`src/rtl/reset_seq_pkg.sv`:
```
// reset_seq_pkg: FSM state type and counter sizing shared by the reset sequencer.
package reset_seq_pkg;

   typedef enum logic [1:0] {ASSERT_ALL, WAIT_LOCK, RELEASE, RUN} state_e;

   function automatic int cnt_width(input int a, input int b);
      int m;
      m = (a > b) ? a : b;
      return (m > 1) ? $clog2(m) : 1;
   endfunction

endpackage

```
`src/rtl/sync_2ff.sv`:
```
// sync_2ff: two-flop synchronizer with asynchronous active-high reset to RESET_VAL.
module sync_2ff #(
   parameter int               WIDTH     = 1,
   parameter logic [WIDTH-1:0] RESET_VAL = '0
) (
   input  logic             clk,
   input  logic             rst,
   input  logic [WIDTH-1:0] d,
   output logic [WIDTH-1:0] q
);

   logic [WIDTH-1:0] meta_q;
   logic [WIDTH-1:0] sync_q;

   always_ff @(posedge clk or posedge rst) begin
      if (rst) begin
         meta_q <= RESET_VAL;
         sync_q <= RESET_VAL;
      end else begin
         meta_q <= d;
         sync_q <= meta_q;
      end
   end

   assign q = sync_q;

endmodule

```
`src/rtl/reset_sequencer.sv`:
```
// reset_sequencer: holds all domains in reset until PLL lock is stable, then releases
// them in order one stage per interval, and records the cause of the last reset.
module reset_sequencer
   import reset_seq_pkg::*;
#(
   parameter int                     NUM_SOURCES   = 4,
   parameter int                     NUM_STAGES    = 3,
   parameter int                     STAGE_DELAY   = 1024,
   parameter int                     STABLE_CYCLES = 256,
   parameter logic [NUM_SOURCES-1:0] PLL_RST_MASK  = '1
) (
   input  logic                   independent_clk,
   input  logic                   rst,
   input  logic                   pll_lock,
   input  logic [NUM_SOURCES-1:0] rst_req,
   output logic                   pll_rst_req,
   output logic [NUM_STAGES-1:0]  stage_rst,
   output logic                   ready,
   output logic [NUM_SOURCES:0]   last_cause
);

   localparam int CW = cnt_width(STAGE_DELAY, STABLE_CYCLES);
   localparam int IW = (NUM_STAGES > 1) ? $clog2(NUM_STAGES) : 1;
   localparam logic [CW-1:0] DELAY_END  = CW'(STAGE_DELAY - 1);
   localparam logic [CW-1:0] STABLE_END = CW'(STABLE_CYCLES - 1);
   localparam logic [IW-1:0] LAST_IDX   = IW'(NUM_STAGES - 1);

   if (STAGE_DELAY < 2) begin : g_bad_delay
      $error("reset_sequencer: STAGE_DELAY must be at least 2");
   end
   if (STABLE_CYCLES < 1) begin : g_bad_stable
      $error("reset_sequencer: STABLE_CYCLES must be at least 1");
   end
   if (NUM_STAGES < 1) begin : g_bad_stages
      $error("reset_sequencer: NUM_STAGES must be at least 1");
   end

   logic [NUM_SOURCES-1:0] req_s;
   logic                   lock_s;
   state_e                 state_q, state_d;
   logic [CW-1:0]          cnt_q, cnt_d;
   logic [IW-1:0]          idx_q, idx_d;
   logic [NUM_STAGES-1:0]  stage_rst_q, stage_rst_d;
   logic                   ready_q, ready_d;
   logic                   pll_rst_req_q, pll_rst_req_d;
   logic [NUM_SOURCES:0]   last_cause_q, last_cause_d;
   logic                   pll_flag_q, pll_flag_d;
   logic                   req_any, lock_lost, abort;

   sync_2ff #(.WIDTH(NUM_SOURCES), .RESET_VAL('0)) u_req_sync (
      .clk(independent_clk), .rst(rst), .d(rst_req), .q(req_s)
   );

   sync_2ff #(.WIDTH(1), .RESET_VAL(1'b0)) u_lock_sync (
      .clk(independent_clk), .rst(rst), .d(pll_lock), .q(lock_s)
   );

   // Lock is only a fault once release has started; WAIT_LOCK just restarts its count.
   always_comb begin
      req_any      = |req_s;
      lock_lost    = !lock_s && (state_q == RELEASE || state_q == RUN);
      abort        = state_q != ASSERT_ALL && (req_any || lock_lost);
      state_d      = state_q;
      cnt_d        = cnt_q;
      idx_d        = idx_q;
      stage_rst_d  = stage_rst_q;
      last_cause_d = last_cause_q;
      pll_flag_d   = pll_flag_q;
      if (abort) begin
         state_d      = ASSERT_ALL;
         cnt_d        = '0;
         stage_rst_d  = '1;
         last_cause_d = {lock_lost, req_s};
         pll_flag_d   = |(req_s & PLL_RST_MASK);
      end else begin
         case (state_q)
            ASSERT_ALL: begin
               stage_rst_d  = '1;
               last_cause_d = last_cause_q | {1'b0, req_s};
               pll_flag_d   = pll_flag_q || (|(req_s & PLL_RST_MASK));
               cnt_d        = req_any ? '0 : cnt_q + 1'b1;
               if (!req_any && cnt_q == DELAY_END) begin
                  state_d    = WAIT_LOCK;
                  cnt_d      = '0;
                  pll_flag_d = 1'b0;
               end
            end
            WAIT_LOCK: begin
               cnt_d = lock_s ? cnt_q + 1'b1 : '0;
               if (lock_s && cnt_q == STABLE_END) begin
                  state_d = RELEASE;
                  cnt_d   = '0;
                  idx_d   = '0;
               end
            end
            RELEASE: begin
               cnt_d = cnt_q + 1'b1;
               if (cnt_q == DELAY_END) begin
                  cnt_d              = '0;
                  stage_rst_d[idx_q] = 1'b0;
                  idx_d              = idx_q + 1'b1;
                  state_d            = (idx_q == LAST_IDX) ? RUN : RELEASE;
               end
            end
            RUN: stage_rst_d = '0;
         endcase
      end
      ready_d       = state_d == RUN;
      pll_rst_req_d = state_d == ASSERT_ALL && pll_flag_d;
   end

   always_ff @(posedge independent_clk or posedge rst) begin
      if (rst) begin
         state_q       <= ASSERT_ALL;
         cnt_q         <= '0;
         idx_q         <= '0;
         stage_rst_q   <= '1;
         ready_q       <= 1'b0;
         pll_rst_req_q <= 1'b0;
         last_cause_q  <= '0;
         pll_flag_q    <= 1'b0;
      end else begin
         state_q       <= state_d;
         cnt_q         <= cnt_d;
         idx_q         <= idx_d;
         stage_rst_q   <= stage_rst_d;
         ready_q       <= ready_d;
         pll_rst_req_q <= pll_rst_req_d;
         last_cause_q  <= last_cause_d;
         pll_flag_q    <= pll_flag_d;
      end
   end

   assign stage_rst   = stage_rst_q;
   assign ready       = ready_q;
   assign pll_rst_req = pll_rst_req_q;
   assign last_cause  = last_cause_q;

endmodule

```
`config.mk`:
```
export PLATFORM = asap7
export DESIGN_NAME = reset_sequencer
export DESIGN_NICKNAME = d
export VERILOG_FILES = /design/src/rtl/reset_seq_pkg.sv /design/src/rtl/sync_2ff.sv /design/src/rtl/reset_sequencer.sv
export SDC_FILE = /design/constraint.sdc
export NUM_CORES = 1
export LEC_CHECK = 0
export BUFFER_PORTS_ARGS = -buffer_cell BUFx2_ASAP7_75t_R
export CAP_MARGIN = 20
export CORE_MARGIN = 2
export CORE_UTILIZATION = 53
export CORNER = BC
export DETAILED_ROUTE_END_ITERATION = 10
export PLACE_DENSITY_LB_ADDON = 0.15
export SYNTH_ARGS = -nofsm -noshare
export SYNTH_HDL_FRONTEND = slang
export SYNTH_SLANG_ARGS = --single-unit
```
`constraint.sdc`:
```
# times in ps, capacitances in fF
create_clock -name independent_clk -period 240 [get_ports independent_clk]
set_clock_uncertainty 5 [all_clocks]
set_input_delay 60 -clock independent_clk [delete_from_list [all_inputs] [get_ports independent_clk]]
set_output_delay 60 -clock independent_clk [all_outputs]
set_load 5 [all_outputs]
```
# Word-level counts from Yosys, hierarchy flattened
# Cells that the tools add are included.
op_classes:
  n_addsub: 2
  order_cmp: 2
  n_eq_ne: 10
  n_mux: 26
  n_bitwise: 4
  n_reduce_logical: 21
op_table:
  columns: ["cell", "count"]
  rows:
  - ["two-way mux 10 bit", 6]
  - ["one-hot mux 10 bit (3 select lines)", 1]
  - ["two-way mux 2 bit", 6]
  - ["adder 10 x 1 -> 10 bit (second input constant)", 1]
  - ["== test 10 bit (second input constant)", 1]
  - ["== test 10 x 8 -> 1 bit (second input constant)", 1]
  - ["two-way mux 5 bit", 2]
  - ["one-hot mux 3 bit (3 select lines)", 1]
  - ["== test 2 bit (second input constant)", 4]
  - ["nonzero test 4 bit", 2]
  - ["logical AND 1 bit", 6]
  - ["two-way mux 3 bit", 2]
  - ["one-hot mux 2 bit (3 select lines)", 1]
  - ["nonzero test 2 bit", 3]
  - ["two-way mux 1 bit", 5]
  - ["OR 5 x 4 -> 5 bit", 1]
  - ["zero test 2 bit", 2]
  - ["one-hot mux 2 bit (2 select lines)", 1]
  - ["AND reduction 4 bit", 1]
  - ["OR reduction 4 bit", 1]
  - ["bitwise AND 3 bit", 1]
  - ["logical OR 1 bit", 3]
  - ["less-than comparator 2 x 3 -> 1 bit (second input constant)", 1]
  - ["!= test 3 x 2 -> 1 bit (second input constant)", 1]
  - ["10 further kinds", 11]
word_totals:
  reg_bits: 35
  in_bits: 7
  output_inout_bits: 10
  word_cells: 77

# Longest topological paths before layout
# Gate-level depths: netlist (run 1).
depth:
  ltp_word: 9
  depth_mapped: 7
  depth_no_buf: 5

# By module
# A second synthesis (run 1) with hierarchy kept.
hier_totals:
  cells_unflattened: 179
  hier_area_um2: 25.865
by_module_without_submodules:
  columns: ["mod", "n_inst", "cells_each", "area_per_inst_um2", "seq_area_each_um2"]
  rows:
  - ["reset_sequencer", 1, 155, 21.112, 9.477]
  - ["sync_2ff (u_req_sync)", 1, 18, 3.732, 3.033]
  - ["sync_2ff (u_lock_sync)", 1, 6, 1.021, 0.758]

# Worst setup path before layout (run 1)
# No wires, ideal clock.
synth_timing:
  kind: "reg-to-reg"
  startpoint: "reg cnt_q[3]"
  endpoint: "reg cnt_q[6]"
  setup_time_ps: 5.2
  arrival_time_ps: 224.7
  required_ps: 229.8
  path_slack_ps: 5.1
  stages_incl_launch_ff: 8
  path_buffers: 2
  period_less_slack_ps: 234.9
  cell_sequence: "DFFASRHQNx1 OR5x1 BUFx3 OR5x2 OA211x2 BUFx6f AO221x1 OA21x2"
synth_via:
  elab_chain_len: 5
  elab_cells_between_ends: 12
  cone_classes: "1 x add/sub; 2 x eq/ne; 7 x mux; 2 x reduce/logical"
synth_rtl:
  columns: ["element", "line_no", "source"]
  rows:
  - ["start: declaration", "reset_sequencer.sv:41", "logic [CW-1:0] cnt_q, cnt_d;"]
  - ["start signal: assignment", "reset_sequencer.sv:124", "cnt_q <= cnt_d;"]
  - ["adder 10 x 1 -> 10 bit (tied with other cells)", "reset_sequencer.sv:81, reset_sequencer.sv:89, reset_sequencer.sv:97", null]
  - ["two-way mux 10 bit (tied with other cells)", "reset_sequencer.sv:89", "cnt_d = lock_s ? cnt_q + 1'b1 : '0;"]
  - ["two-way mux 10 bit (on tied branches)", "reset_sequencer.sv:90, reset_sequencer.sv:82", null]
  - ["one-hot mux 10 bit (3 select lines) (*)", "reset_sequencer.sv:76", "case (state_q)"]
  - ["two-way mux 10 bit (*)", "reset_sequencer.sv:69", "if (abort) begin"]
# Every way passes the cells marked *; elsewhere a longest branch is shown, timed or not.
# A chain may end at the register's enable or synchronous reset.

# Worst setup path after layout (run 1)
layout_timing:
  startpoint: "reg cnt_q[0]"
  endpoint: "reg cnt_q[4]"
# The elaborated chain is that of the path after synthesis.

==> summary.md, run 1 <==
| Metric | Value |
|---|---|
| Type of element launching the critical path | register |
| Total gr overflow | 0 |
| Htree depth | 2 |
| Core area | around 46 um^2 |
| Clk Latency, worst-skew pair | 40 ps |
| Chip height | roughly 11 um |
| Post-synth ARST share | 100.0% |
| Predominant post-synthesis flop cell | DFFASRHQNx1 |
| Vias per Instance | roughly 6.4 |
| RSZ-0062 raised after global routing | false |
| Ant diodes | 0 |
| Syn avg cell area | about 0.15 um^2 |
| Ratio of final minimum period to clock period | roughly 100% |
| CP peak stage delay | approximately 52 ps |
| Outcome | completed |
| CTS Root Cell | BUFx2 |
| Average routed wire per standard cell | 1.575 um |
| Max FO, Critical Path | 15 |
| Register area | between 10 and 15 um^2 |
| Utilization after layout | 66.14% |
| Most used cell, CP | OA211x2 |
| Worst Path Required | between 200 and 300 ps |
| First-pass GRT wire length | just under 800 um |
| Slowest stage cell, crit path | DFFASRHQNx1 |
| PwrDens | 9757 mW/mm^2 |
| Area taken by multi-input logic gates | ~10 um^2 |
| # port buffers | 16 |
| Pre-Repair DR Iteration Count | 4 |
| CTS resizes | 0 |
| Vias in the first global route | 1662 |
| Detailed Route WL | between 400 and 500 um |
| Worst hold path type | input pin to register |
| Post-synthesis register bit count | 35 |
| Worst-path clk slew | 28 ps |
| Top delay family on crit path | compound AO/OA/AOI/OAI gates |
| Final setup violation count | 0 |
| Yosys warning total | 1 |
| Maximum VDD drop | between 2 and 2.5 mV |
| Fin Hold WS | roughly 11 ps |
| CP endpoint kind | register |
| WS Path Type | register to register |
| Hold Fails Final Rpt | 0 |
| Sum Neg Setup Slack | 0 ps |
| # hold bufs at CTS | 0 |
| Row count | 25 |
| Max-cap viol count | 0 |
| Die area | 119.4 um^2 |
| Largest net degree at the start of global routing | 19 |
| Cells after Synth | between 150 and 200 |
| # IOs | 17 |
| Crit path DAT | 266 ps |
| CP Cell Sequence | OR5x1 > OR5x2 > OA211x2 > OA211x2 > OA22x2 |
| Slew margin rel. | 85.55% |
| Post-CTS setup buffer count | 0 |
| Worst Max-Slew Pin Slew | ~46 ps |
| Max Fclk | between 4 and 5 GHz |
| Tot GR Track Use | ~4.8% |
| P&R area growth vs syn | 20.41% |
| Tmin final | 235.2 ps |
| GP Congestion | 0.5608 |
| Die W | between 10 and 15 um |
| Remaining antenna violation count after routing | 0 |
| DP HPWL | 348.2 um |
| Initial Util | 54.93% |
| Vias | 1813 |
| Bufs and invs on worst path | 0 |
| Netlist cell types | 34 |
| Number of remaining DRC errors | 0 |
| Post-synthesis sequential area ratio | 52.18% |
| DRT iter0 DRCs | 100 |
| TritonCTS clock tree | built |
| Fillers | roughly 250 |
| CTS buffer count | 5 |
| Layout cell share with drive strength beyond 1 | 27.66% |
| P_leak | around 0.016 uW |
| Max-slew violation count | 0 |
| Synth Cell Area | around 25 um^2 |
| Max clock buf depth | 2 |
| Final nets | between 200 and 250 |
| Flop-to-flop setup slack | 5 ps |
| CTS sink count | 35 |
[metrics by stage]
stage          power (uW)  instance area, um^2  cells  setup slack (ps)
5_1_grt             310.3                30.62    285             1.432
3_3_place_gp        179.8                29.89    276             15.05
6_report            298.7                30.62    285             4.793
4_1_cts             300.2                30.53    284             4.061
2_1_floorplan       175.3                26.91    205             5.134
3_5_place_dp        180.2                29.89    276             9.321
[layer usage]
| metal | wire length, um | vias up | track usage (%) |
|---|---|---|---|
| M4 | 40 | 17 | 2.112 |
| M2 | 157 | 1010 | 9.887 |
| M1 | - | 678 | - |
| M6 | 0 | 0 | 0 |
| M5 | 8 | 0 | 1.188 |
| M7 | 0 | - | 0 |
| M3 | 242 | 108 | 9.917 |
[registers in the layout, summed over array words and instances (netlist names)]
signal and flops:
last_cause 5, stage_rst 3, pll_flag_q 1, u_lock_sync.q 1, pll_rst_req 1, state_q 2, cnt_q 10, u_req_sync.q 4
u_req_sync.meta_q 4, u_lock_sync.meta_q 1, ready 1, idx_q 2
[worst reg2reg max path, stage by stage, from the launching register on]
cell and delay, ps:
DFFASRHQNx1 52, OR5x1 38, OR5x2 42, OA211x2 38, OA211x2 38, OA22x2 19
[cell usage in the layout (no fill, tap or decap), drive strengths merged, types with 2 or more instances in the layout]
cell type,instances
AND2,5
AND3,6
AND4,9
AO21,15
AO221,4
AO32,3
BUF,33
DFFASRHQN,35
INV,36
NAND2,10
NOR2,9
OA21,4
OA211,5
OA22,2
OAI21,6
OR3,5
OR5,5
TIEHI,35
[path summary, 6_finish.rpt]
path / start / end / depth (start not counted)
setup / recovery: cnt_q[0]$_DFFE_PP0P_ / cnt_q[4]$_DFFE_PP0P_ / 5
min in group asynchronous: rst / u_req_sync.q[0]$_DFF_PP0_ / 3
hold reg to reg: u_req_sync.meta_q[2]$_DFF_PP0_ / u_req_sync.q[2]$_DFF_PP0_ / 1
max in group asynchronous: rst / stage_rst[1]$_DFFE_PP1P_ / 3
setup reg to reg: cnt_q[0]$_DFFE_PP0P_ / cnt_q[4]$_DFFE_PP0P_ / 5
hold / removal: rst_req[3] / u_req_sync.meta_q[3]$_DFF_PP0_ / 1
[cell type report]
| cell class | count | share of cell area, % |
|---|---|---|
| inverters | 33 | 4.714 |
| multi-input cells | 96 | 32.86 |
| flip-flops and latches | 35 | 43.33 |
| clock inverters | 3 | 0.9048 |
| clock buffers | 5 | 1.190 |
| repair buffers | 28 | 7.238 |
| well taps | 50 | 4.762 |
| tie cells | 35 | 5.000 |
[power by group]
group	total [uW]	internal (uW)	switching, uW
combinational	18.4	4.99	13.4
sequential	157	154	2.97
clock	123	37.9	85.1
total	299	197	102
[Yosys cell counts, types with 2 or more instances]
master        n  area (um^2)
AO21x1       13        1.137
AO32x1        3       0.3499
AND4x2        4       0.4666
AND4x1        5       0.5103
AND2x2        5       0.4374
OR5x1         4       0.4666
OA22x2        2       0.2916
INVx1        33        1.443
OR3x1         3       0.2624
OA21x2        4       0.4082
BUFx4f        2       0.2333
BUFx2         2       0.1458
OAI21x1       6       0.6998
AO221x1       4       0.5832
NOR2x1        9       0.7873
AND3x1        6       0.5249
NAND2x1      10       0.8748
DFFASRHQNx1  35        13.27
AO21x2        2       0.2041
OA211x2       5       0.5832
[cells by family after synthesis]
family,share of synthesized area [%]
buf+inv,8.085
xor+xnor,0.6307
flops,52.18
fa+ha+maj,0.5161
compound gates,19.15
simple gates,19.27
other cells,0.1720
Power figures use the tool's default switching activity.
==> inputs of run 2 (changes only) <==
- CORE_ASPECT_RATIO: default -> 1.5
==> run 2 against run 1 <==
  * Sequential cell count unchanged
  * Global-route usage up 0.22 points
  * Fmax down 0.17%
  * Die area up 0.96%
  * Non-clock buffer count is the same
  * Setup slack worse by 0.40 ps
  * First-iteration DRC count decreased by 32%
  * Register-to-register slack about the same
  * Combinational power hardly changed
==> summary.md, run 2 (synthesis results as in run 1) <==
| Metric | Value |
|---|---|
| M4 wire length | 45 um (+13%) |
| Crit path DAT | 268 ps (+2 ps) |
| Initial Util | 56.44% (+1.5 points) |
| Ant diodes | 0 (unchanged) |
| Clk Latency, worst-skew pair | 40 ps (about the same) |
| Total gr overflow | 0 (unchanged) |
| Sum Neg Setup Slack | 0 ps (unchanged) |
| Hold Fails Final Rpt | 0 (unchanged) |
| Max-cap viol count | 0 (unchanged) |
| M2 wire length | 135 um (-14%) |
| Row count | 30 (+20%) |
| Most used cell, CP | OA211x2 |
| Commonest non-fill, non-tap cells in the layout | 35 x DFFASRHQNx1, 35 x TIEHIx1, 33 x INVx1 |
| CTS buffer count | 5 (unchanged) |
| Maximum VDD drop | 5.350 mV (+160%) |
| Largest net degree at the start of global routing | 19 (unchanged) |
| Worst Max-Slew Pin Slew | 94.45 ps (+48.23 ps) |
| GP Congestion | 0.5293 (-5.6%) |
| CTS sink count | 35 (unchanged) |
| DP HPWL | 364.8 um (+4.8%) |
| DRT iter0 DRCs | 68 (-32%) |
| Htree depth | 2 (unchanged) |
| Max Fclk | 4.244 GHz (-0.17%) |
| Die W | 9.655 um (-12%) |
| Total Power | 297.4 uW (-0.44%) |
| Slowest stage cell, crit path | DFFASRHQNx1 |
| Layout cell share with drive strength beyond 1 | 27.66% (unchanged) |
| Pre-Repair DR Iteration Count | 4 (unchanged) |
| Tot GR Track Use | 4.991% (+0.22 points) |
| Slew margin rel. | 70.48% (-15 points) |
| Max FO, Critical Path | 15 (unchanged) |
| Chip height | 12.48 um (+14%) |
| Fin Hold WS | 10.97 ps (+0.1539 ps) |
| # port buffers | 16 (unchanged) |
| CP peak stage delay | 53 ps (about the same) |
| Die area | 120.5 um^2 (+0.96%) |
| Fillers | 241 (-3.2%) |
| Vias per Instance | 6.075 (-4.5%) |
| Final setup violation count | 0 (unchanged) |
| Worst hold path type | input pin to register |
| Max-slew violation count | 0 (unchanged) |
| P&R area growth vs syn | 21.56% |
| CTS Root Cell | BUFx2 |
| Vias | 1792 (-1.2%) |
| Detailed Route WL | 461 um (+2.7%) |
| P_leak | 0.01583 uW (+0.12%) |
| Largest register by flop count | cnt_q |
| First-pass GRT wire length | 770 um (+0.13%) |
| Type of element launching the critical path | register |
| # hold bufs at CTS | 0 (unchanged) |
| CTS resizes | 0 (unchanged) |
| Remaining antenna violation count after routing | 0 (unchanged) |
| Wire length on M3 | 272 um (+12%) |
| Number of remaining DRC errors | 0 (unchanged) |
| Tmin final | 235.6 ps (+0.3954 ps) |
| Average routed wire per standard cell | 1.563 um (-0.81%) |
| Core area | 45.05 um^2 (-2.7%) |
| Max clock buf depth | 2 (unchanged) |
| Worst-path clk slew | 28 ps (about the same) |
| Post-CTS setup buffer count | 0 (unchanged) |
| TritonCTS clock tree | built |
| WS Path Type | register to register |
| Final nets | 241 (unchanged) |
| CP endpoint kind | register |
| Vias in the first global route | 1728 (+4.0%) |
| Ratio of final minimum period to clock period | 98.17% (+0.16 points) |
| Worst Path Required | 273 ps (about the same) |
| CP Cell Sequence | OR5x1 > OR5x2 > OA211x2 > OA211x2 > OA22x2 |
| PwrDens | 9623 mW/mm^2 (-1.4%) |
| # IOs | 17 (unchanged) |
| Max reg flops | 10 (unchanged) |
| RSZ-0062 raised after global routing | false |
| Outcome | completed |
==> run 2: power by group <==
| group | leakage [uW] | total [uW] | internal [uW] | switching, uW |
|---|---|---|---|---|
| Sequential | 0.00396 | 157 | 154 | 2.98 |
| Clock | 0.000429 | 122 | 37.8 | 84.0 |
| Combinational | 0.0114 | 18.4 | 4.81 | 13.6 |
| Total | 0.0158 | 297 | 197 | 101 |
==> run 2: critical path, delay by kind of cell (launching register included) <==
kind	cells	cell delay [ps]
compound gates	3	91
simple gates	2	84
flops	1	53
==> run 2: cell type report <==
cell class,count,area [um^2],share of cell area [%]
multi-input cells,96,10.06,32.55
repair buffers,28,2.216,7.170
flip-flops and latches,35,13.27,42.92
clock inverters,3,0.2770,0.8962
clock buffers,5,0.3645,1.179
tie cells,35,1.531,4.953
well taps,60,1.750,5.660
inverters,33,1.443,4.670
==> run 2: worst paths after layout <==
path / start / to / slack [ps] / cells after the start
worst max register to register: cnt_q[1]$_DFFE_PP0P_ / cnt_q[4]$_DFFE_PP0P_ / 4 / 5
worst max-delay path: cnt_q[1]$_DFFE_PP0P_ / cnt_q[4]$_DFFE_PP0P_ / 4 / 5
min in group asynchronous: rst / cnt_q[4]$_DFFE_PP0P_ / 31 / 2
worst min-delay path: rst_req[2] / u_req_sync.meta_q[2]$_DFF_PP0_ / 11 / 1
worst min register to register: u_lock_sync.meta_q$_DFF_PP0_ / u_lock_sync.q$_DFF_PP0_ / 27 / 1
max in group asynchronous: rst / last_cause[3]$_DFFE_PP0P_ / 137 / 3
==> run 2: routing by layer <==
metal | global-route usage, % | part of all wire, %
M3 | 11.54 | 59
M7 | 0 | 0
M5 | 1.428 | 1.5
M2 | 8.978 | 29
M4 | 2.006 | 9.8
M6 | 0 | 0
==> run 2: through the flow <==
step | cell area (um^2) | cells | utilization (%) | setup WS, ps
finish | 30.91 | 295 | 68.61 | 4.397
global route | 30.91 | 295 | 68.61 | 0.7209
CTS | 30.91 | 295 | 68.61 | 6.122
detailed placement | 30.27 | 287 | 67.18 | 8.635
global placement | 30.27 | 287 | 67.18 | 13.61
floorplan | 26.91 | 205 | - | 5.134
==> inputs of run 3 (changes only) <==
==> constraint.sdc (replaced) <==
# times in ps, capacitances in fF
create_clock -name independent_clk -period 240 [get_ports independent_clk]
set_clock_uncertainty 5 [all_clocks]
set_input_delay 24 -clock independent_clk [delete_from_list [all_inputs] [get_ports independent_clk]]
set_output_delay 24 -clock independent_clk [all_outputs]
set_load 5 [all_outputs]
==> run 3 against run 2 <==
  * Sequential power about the same
  * Critical path depth unchanged
  * Highest routed layer unchanged
  * Cell count up 5.1%
  * Critical path type unchanged
  * Critical endpoint unchanged
  * Largest power group unchanged
==> summary.md, run 3 (synthesis results as in run 1) <==
| Metric | Value |
|---|---|
| Largest net degree at the start of global routing | 19 (unchanged) |
| Total Power | 303.8 uW (+2.2%) |
| Outcome | completed |
| First-pass GRT wire length | 808 um (+4.9%) |
| Switch Pwr | 103.0 uW (+2.5%) |
| Pre-Repair DR Iteration Count | 4 (unchanged) |
| Core area | 45.05 um^2 (unchanged) |
| # IOs | 17 (unchanged) |
| Sum Neg Setup Slack | 0 ps (unchanged) |
| Hold Fails Final Rpt | 0 (unchanged) |
| Worst Max-Slew Pin Slew | 118.1 ps (+23.64 ps) |
| Vias in the first global route | 1760 (+1.9%) |
| Crit path DAT | 269 ps (about the same) |
| Average routed wire per standard cell | 1.529 um (-2.2%) |
| Sw Share | 33.91% (+0.11 points) |
| Ant diodes | 0 (unchanged) |
| Commonest non-fill, non-tap cells in the layout | 37 x BUFx2, 35 x DFFASRHQNx1, 35 x TIEHIx1 |
| Clock power share | 40.4% (-0.6 points) |
| Final setup violation count | 0 (unchanged) |
| Row count | 30 (unchanged) |
| Utilization after layout | 71.00% (+2.4 points) |
| Ratio of final minimum period to clock period | 98.36% (+0.19 points) |
| Largest register by flop count | cnt_q |
| Worst hold path type | input pin to register |
| Final nets | 256 (+6.2%) |
| Detailed Route WL | 474 um (+2.8%) |
| Vias per Instance | 5.935 (-2.3%) |
| Layout cell share with drive strength beyond 1 | 32.00% (+4.3 points) |
| Maximum VDD drop | 4.178 mV (-22%) |
| # port buffers | 16 (unchanged) |
| Worst-path clk slew | 28 ps (about the same) |
| Post-CTS setup buffer count | 0 (unchanged) |
| TritonCTS clock tree | built |
| CTS resizes | 0 (unchanged) |
| Htree depth | 2 (unchanged) |
| GP Congestion | 0.5228 (-1.2%) |
| P&R area growth vs syn | 25.80% |
| Chip height | 12.48 um (unchanged) |
| DRT iter0 DRCs | 65 (-4.4%) |
| Vias | 1840 (+2.7%) |
| PwrDens | 9498 mW/mm^2 (-1.3%) |
| Worst Setup Slack, final | 3.935 ps (-0.4620 ps) |
| Most common cell after layout, fill and taps aside | BUFx2 |
| WS Path Type | register to register |
| CP endpoint kind | register |
| CTS Root Cell | BUFx2 |
| RSZ-0062 raised after global routing | false |
| CTS buffer count | 5 (unchanged) |
| Initial Util | 56.44% (unchanged) |
| Number of remaining DRC errors | 0 (unchanged) |
| Max clock buf depth | 2 (unchanged) |
| Max FO, Critical Path | 15 (unchanged) |
| Max Fclk | 4.236 GHz (-0.20%) |
| Type of element launching the critical path | register |
| Max-cap viol count | 0 (unchanged) |
| Pre-CTS setup slack | 10.18 ps (+1.540 ps) |
| Tot GR Track Use | 5.210% (+0.22 points) |
| Worst Path Required | 273 ps (about the same) |
| Max-slew violation count | 0 (unchanged) |
| Clk Latency, worst-skew pair | 40 ps (about the same) |
| Total gr overflow | 0 (unchanged) |
| Tmin final | 236.1 ps (+0.4620 ps) |
| DP HPWL | 360.7 um (-1.1%) |
| Remaining antenna violation count after routing | 0 (unchanged) |
| Combinational share of power | 7.8% (+1.6 points) |
| Die W | 9.655 um (unchanged) |
| Max reg flops | 10 (unchanged) |
| Sequential power share | 51.8% (-1.1 points) |
| Die area | 120.5 um^2 (unchanged) |
| P_leak | 0.01646 uW (+4.0%) |
| Internal | 200.8 uW (+2.0%) |
| CTS sink count | 35 (unchanged) |
| Slew margin rel. | 63.10% (-7.4 points) |
-- run 3: area by class of cell --
type / instances / area, um^2
Clock inverter: 3 / 0.2770
Inverter: 33 / 1.443
Multi-Input combinational cell: 96 / 10.06
Tie cell: 35 / 1.531
Sequential cell: 35 / 13.27
Fill cell: 216 / 13.06
Clock buffer: 5 / 0.3645
Timing Repair Buffer: 43 / 3.295
Tap cell: 60 / 1.750
-- run 3: final timing paths --
path	start	to	slack (ps)	depth (start not counted)
worst max-delay path	cnt_q[1]$_DFFE_PP0P_	cnt_q[4]$_DFFE_PP0P_	4	5
worst max register to register	cnt_q[1]$_DFFE_PP0P_	cnt_q[4]$_DFFE_PP0P_	4	5
worst min register to register	u_req_sync.meta_q[1]$_DFF_PP0_	u_req_sync.q[1]$_DFF_PP0_	26	1
worst min-delay path	rst_req[3]	u_req_sync.meta_q[3]$_DFF_PP0_	10	4
max in group asynchronous	rst	state_q[1]$_DFF_PP0_	152	4
min in group asynchronous	rst	cnt_q[4]$_DFFE_PP0P_	12	3
-- run 3: layer usage --
metal | share of wire, % | routed length (um) | track usage (%)
M2 | 30 | 144 | 9.392
M7 | 0 | 0 | 0
M4 | 7.8 | 37 | 1.972
M6 | 0 | 0 | 0
M3 | 60 | 284 | 12.18
M5 | 1.7 | 8 | 1.428
-- run 3: what timing repair did --
action / in CTS / in global routing
endpoints found under the hold margin: 5 / 2
setup endpoints to repair: 0 / 0
hold buffers: 15 / 1
-- run 3: power by group through the flow --
stage | Combinational (uW) | Sequential, uW | Clock [uW]
3_5_place_dp | 17.6 | 162 | 0
5_1_grt | 25.2 | 158 | 132
3_3_place_gp | 17.3 | 162 | 0
2_1_floorplan | 13.3 | 162 | 0
4_1_cts | 22.8 | 157 | 125
6_report | 23.6 | 157 | 123
-- run 3: worst max-delay path, stage by stage (launching register included) --
cell	delay, ps
DFFASRHQNx1	52
OR5x1	42
OR5x2	42
OA211x2	37
OA211x2	35
OA22x2	19
-- run 3: stage by stage --
step                hold WS, ps  area (um^2)  instances
floorplan                 9.028        26.91        205
global placement          20.16        30.18        286
detailed placement        20.16        30.18        286
CTS                       2.171        31.92        309
global route              8.159        31.99        310
finish                    9.833        31.99        310
